<file path="config.mk">
export PLATFORM = asap7
export DESIGN_NAME = memory_unit
export DESIGN_NICKNAME = d
export VERILOG_FILES = /design/src/rtl/memory_unit.sv
export SDC_FILE = /design/constraint.sdc
export NUM_CORES = 1
export LEC_CHECK = 0
export BUFFER_PORTS_ARGS = -buffer_cell BUFx2_ASAP7_75t_R
export CORE_MARGIN = 1
export CORE_UTILIZATION = 30
export CORNER = BC
export CTS_CLUSTER_DIAMETER = 50
export DETAILED_ROUTE_END_ITERATION = 7
export GPL_ROUTABILITY_DRIVEN = 0
export SLEW_MARGIN = 20
export SYNTH_ARGS = -nofsm -noshare
export SYNTH_HDL_FRONTEND = slang
export SYNTH_SLANG_ARGS = --single-unit
</file>
<file path="constraint.sdc">
# times in ps, capacitances in fF
create_clock -name clk -period 540 [get_ports clk]
set_input_delay 81 -clock clk [delete_from_list [all_inputs] [get_ports clk]]
set_output_delay 81 -clock clk [all_outputs]
set_load 3 [all_outputs]
</file>
<file path="src/rtl/memory_unit.sv">
// Memory stage: holds one instruction in R, drives data-memory strobes for
// loads/stores, stalls upstream on outstanding accesses and load-use hazards.
module memory_unit (
  input  logic        clk,
  input  logic        rst_n,
  input  logic [31:0] instr_in,
  input  logic        branch_in,
  input  logic [3:0]  exec_rn,
  input  logic [3:0]  exec_rm,
  input  logic [3:0]  exec_rs,
  input  logic [2:0]  exec_use,
  input  logic        mem_ready,
  output logic [3:0]  rd,
  output logic        rd_valid,
  output logic        sel_stall,
  output logic        mem_rd_en,
  output logic        mem_wr_en,
  output logic [31:0] instr_out,
  output logic        wb_valid,
  output logic        sel_wb,
  output logic        en_wb,
  output logic        mem_timeout
);

  typedef enum logic [1:0] {RUN, ACCESS, BUBBLE} state_e;

  state_e      state_q, state_d;
  logic [31:0] r_instr_q;
  logic        r_valid_q;
  logic [31:0] instr_out_q;
  logic        wb_valid_q, sel_wb_q, en_wb_q;
  logic [3:0]  wait_cnt_q;
  logic        mem_timeout_q;

  logic r_alu, r_ldr, r_str, in_mem, lu_hit, ack, waiting, capture, wb_load;

  function automatic logic is_alu(input logic [31:0] i);
    return (i[27] == 1'b0) && (i[31:28] != 4'hF);
  endfunction

  function automatic logic is_ldr(input logic [31:0] i);
    return ((i[27:26] == 2'b11) && i[21]) || (i[27:24] == 4'b1000);
  endfunction

  function automatic logic is_str(input logic [31:0] i);
    return (i[27:26] == 2'b11) && !i[21];
  endfunction

  always_comb begin
    r_alu   = is_alu(r_instr_q);
    r_ldr   = is_ldr(r_instr_q);
    r_str   = is_str(r_instr_q);
    in_mem  = !branch_in && (is_ldr(instr_in) || is_str(instr_in));
    lu_hit  = r_valid_q && r_ldr &&
              ((exec_use[0] && (exec_rn == r_instr_q[15:12])) ||
               (exec_use[1] && (exec_rm == r_instr_q[15:12])) ||
               (exec_use[2] && (exec_rs == r_instr_q[15:12])));
    ack     = (state_q == ACCESS) && mem_ready;
    waiting = (state_q == ACCESS) && !mem_ready;
    // R advances in RUN, or on an acknowledged access with no dependent consumer
    capture = (state_q == RUN) || (ack && !lu_hit);
    wb_load = (state_q == RUN) || ack;
  end

  always_ff @(posedge clk or negedge rst_n) begin
    if (!rst_n) state_q <= RUN;
    else        state_q <= state_d;
  end

  always_comb begin
    state_d = state_q;
    unique case (state_q)
      RUN:     state_d = in_mem ? ACCESS : RUN;
      ACCESS: begin
        if (!mem_ready)  state_d = ACCESS;
        else if (lu_hit) state_d = BUBBLE;
        else             state_d = in_mem ? ACCESS : RUN;
      end
      BUBBLE:  state_d = RUN;
      default: state_d = RUN;
    endcase
  end

  always_comb begin
    mem_rd_en = (state_q == ACCESS) && r_ldr;
    mem_wr_en = (state_q == ACCESS) && r_str;
    sel_stall = ((state_q == ACCESS) && (!mem_ready || lu_hit)) || (state_q == BUBBLE);
    rd_valid  = r_valid_q && (r_alu || r_ldr);
    rd        = rd_valid ? r_instr_q[15:12] : 4'h0;
  end

  always_ff @(posedge clk or negedge rst_n) begin
    if (!rst_n) begin
      r_instr_q     <= '0;
      r_valid_q     <= 1'b0;
      instr_out_q   <= '0;
      wb_valid_q    <= 1'b0;
      sel_wb_q      <= 1'b0;
      en_wb_q       <= 1'b0;
      wait_cnt_q    <= '0;
      mem_timeout_q <= 1'b0;
    end else begin
      if (wb_load) begin
        instr_out_q <= r_instr_q;
        wb_valid_q  <= r_valid_q;
        sel_wb_q    <= r_valid_q && r_ldr;
        en_wb_q     <= r_valid_q && (r_alu || r_ldr);
      end else begin
        instr_out_q <= '0;
        wb_valid_q  <= 1'b0;
        sel_wb_q    <= 1'b0;
        en_wb_q     <= 1'b0;
      end

      if (capture) begin
        r_instr_q <= branch_in ? '0 : instr_in;
        r_valid_q <= !branch_in;
      end else if (ack && lu_hit) begin
        r_instr_q <= '0;
        r_valid_q <= 1'b0;
      end

      // flag rises on the same edge the counter reaches 15
      if (capture) begin
        wait_cnt_q <= '0;
      end else if (waiting) begin
        if (wait_cnt_q != 4'hF) wait_cnt_q <= wait_cnt_q + 4'd1;
        if (wait_cnt_q >= 4'd14) mem_timeout_q <= 1'b1;
      end
    end
  end

  assign instr_out   = instr_out_q;
  assign wb_valid    = wb_valid_q;
  assign sel_wb      = sel_wb_q;
  assign en_wb       = en_wb_q;
  assign mem_timeout = mem_timeout_q;

endmodule

</file>
==> impl_metrics.env <==
export IMPL_status="completed"
export IMPL_p_leak_nw=23.7
export IMPL_fin_area_um2=60.7
export IMPL_grt_max_degree=76
export IMPL_rsz0062_at_grt="no"
export IMPL_cts_setup_buffers=0
export IMPL_setup_viol=0
export IMPL_grt_overflow=0
export IMPL_drv_slew=0
export IMPL_dp_hpwl_um=624
export IMPL_period_needed_ps=319
export IMPL_fp_dieW_um=14.5
export IMPL_cts_hold_buf=0
export IMPL_die_height_um=14.5
export IMPL_postPlaceCellArea_um2=58.4
export IMPL_path_clk_slew_ps=18
export IMPL_reg2reg_depth=5
export IMPL_syn_to_final_growth_pct=29.7
export IMPL_grt_usage=0.0522
export IMPL_skew_ps=3.11
export IMPL_syn_area_per_cell_um2=0.161
export IMPL_ir_worst_vdd_v=0.00175
export IMPL_layout_drive_gt1_share=0.299
export IMPL_routedWlPerCell_um=1.56
export IMPL_routed_wl_um=862
export IMPL_finalCritPeriodShare=0.590
export IMPL_async_reset_ff_frac=1.00
export IMPL_max_freq_ghz=3.14
export IMPL_yosysMostFrequentCell="DFFASRHQNx1"
export IMPL_port_buffers=94
export IMPL_grt_pass1_wl_mm=1.37
export IMPL_netlist_instances=290
export IMPL_ys_flop_type="DFFASRHQNx1"
export IMPL_synth_area_leader_cell="DFFASRHQNx1"
export IMPL_vias=2936
export IMPL_fin_nets=508
export IMPL_synth_area_leaders="DFFASRHQNx1, AO22x1, NOR2x1"
export IMPL_drc=0
export IMPL_drv_cap=0
export IMPL_r2r_slack_ps=241
export IMPL_switching_share=0.334
export IMPL_ys_seq_area_frac=0.608
export IMPL_drt_iter0_markers=32
export IMPL_cts_resized=0
export IMPL_core_area_um2=151
export IMPL_drtPass1Iterations=4
export IMPL_rows=45
export IMPL_ys_seq_elements=75
export IMPL_setup_ws_ps=221
export IMPL_grt_pass1_vias=2843
export IMPL_setup_tns_ps=0
export IMPL_critPathArrivalTime_ps=238
export IMPL_synth_cell_types=22
export IMPL_routed_via_density=5.32
export IMPL_cts_tree="done"
export IMPL_ant_nets=0
export IMPL_cp_required_ps=459
export IMPL_die_area_um2=210
export IMPL_power_frac_comb=0.204
export IMPL_powerDensity_nw_per_um2=6460
export IMPL_yosys_area_top_type_share=0.608
export IMPL_slew_headroom=0.342
export IMPL_netlist_top_cells_count="DFFASRHQNx1, INVx1, NOR2x1"
export IMPL_critPathLaunchType="register"
export IMPL_p_int_uw=261
export IMPL_cts_sink_count=75
export IMPL_initial_core_util=0.310
export IMPL_end_kind="primary output"
export IMPL_critical_path_class="register to primary output"
export IMPL_power_switching_uw=131
export IMPL_total_power_uw=392
export IMPL_num_fill_cells=741
export IMPL_hold_depth=1
export IMPL_root_buffer="BUFx4"
export IMPL_n_antenna_cell=0
export IMPL_h_tree_depth=3
export IMPL_ff_latch_area_um2=28.4
export IMPL_boundaryPins=95
export IMPL_hold_viol_final=0
export IMPL_crit_path_max_fanout=6
export IMPL_clk_latency_ps=47
export IMPL_dp_worst_setup_slack_ps=218
export IMPL_tightestPinTransition_ps=211
export IMPL_ys_warn_count=1
export IMPL_cts_buffers=9
export IMPL_netlist_area_um2=46.8
export IMPL_seq_power_share=0.446
export IMPL_p_clk_frac=0.350
export IMPL_multiInputGateArea_um2=13.9
export IMPL_cts_buffer_depth=2
export IMPL_final_util=0.402
export IMPL_hp_class="register to register"
final cells by class:
type,count,area share
inverters,74,0.0534
flip-flops and latches,75,0.469
repair buffers,97,0.125
well taps,90,0.0433
tie cells,75,0.0541
clock buffers,11,0.0202
multi-input cells,125,0.228
clock inverters,5,0.00721
power groups by stage:
| stage | Sequential (mW) | Clock (mW) | Combinational, mW |
|---|---|---|---|
| finish | 0.175 | 0.137 | 0.0798 |
| CTS | 0.175 | 0.140 | 0.0784 |
| floorplan | 0.176 | 0 | 0.0546 |
| global placement | 0.179 | 0 | 0.0775 |
| global route | 0.176 | 0.146 | 0.0847 |
| detailed placement | 0.179 | 0 | 0.0782 |
path summary, 6_finish.rpt:
kind / end / startpoint
max: sel_stall / r_instr_q[15]
min: instr_out[10] / r_instr_q[10]
max reg2reg: r_instr_q[9] / r_instr_q[15]
min reg2reg: instr_out[10] / r_instr_q[10]
max in group asynchronous: r_instr_q[14] / rst_n
min in group asynchronous: instr_out[3] / rst_n
cells in the final DEF, fill, tap and decap left out, drive strengths merged:
cell and instances:
AND2 6, NAND2 4, AO21 4, TIEHI 75
OAI21 4, AND5 3, OA211 2, OR4 5
INV 79, NOR3 1, BUF 108, AO22 32
XOR2 13, NOR2 39, AOI211 1, AND4 1
OA21 3, OR3 3, AND3 4, DFFASRHQN 75
registers in the layout (all words and copies together) (netlist names), 2 cells and up:
name	count
instr_out	32
r_instr_q	32
wait_cnt_q	4
state_q	2
layer usage:
metal	wire length, um	up-vias	track usage	part of all wire
M4	97	53	0.0298	0.11
M6	0	0	0	0
M5	54	0	0.0263	0.063
M3	386	171	0.0934	0.45
M1	-	1152	-	-
M7	0	-	0	0
M2	323	1560	0.110	0.37
per-stage QoR:
step | hold slack (ps) | std cells
floorplan | 35.9 | 364
detailed placement | 37.5 | 534
global placement | 37.4 | 534
finish | 37.4 | 552
global route | 38.4 | 552
CTS | 37.7 | 550
cell families after synthesis:
| kind of cell | Yosys count | synth area share |
|---|---|---|
| compound gates | 46 | 0.123 |
| xor+xnor | 13 | 0.0446 |
| buf+inv | 89 | 0.0948 |
| flops | 75 | 0.608 |
| other cells | 1 | 0.000935 |
| simple gates | 66 | 0.129 |
worst max-delay path, stage by stage, from the launching register on:
cell         delay [ps]
DFFASRHQNx1          64
XOR2x2               30
AND5x1               18
OR3x2                28
AND2x2               18
AO21x1               14
BUFx2                17
Power figures use the tool's default switching activity.
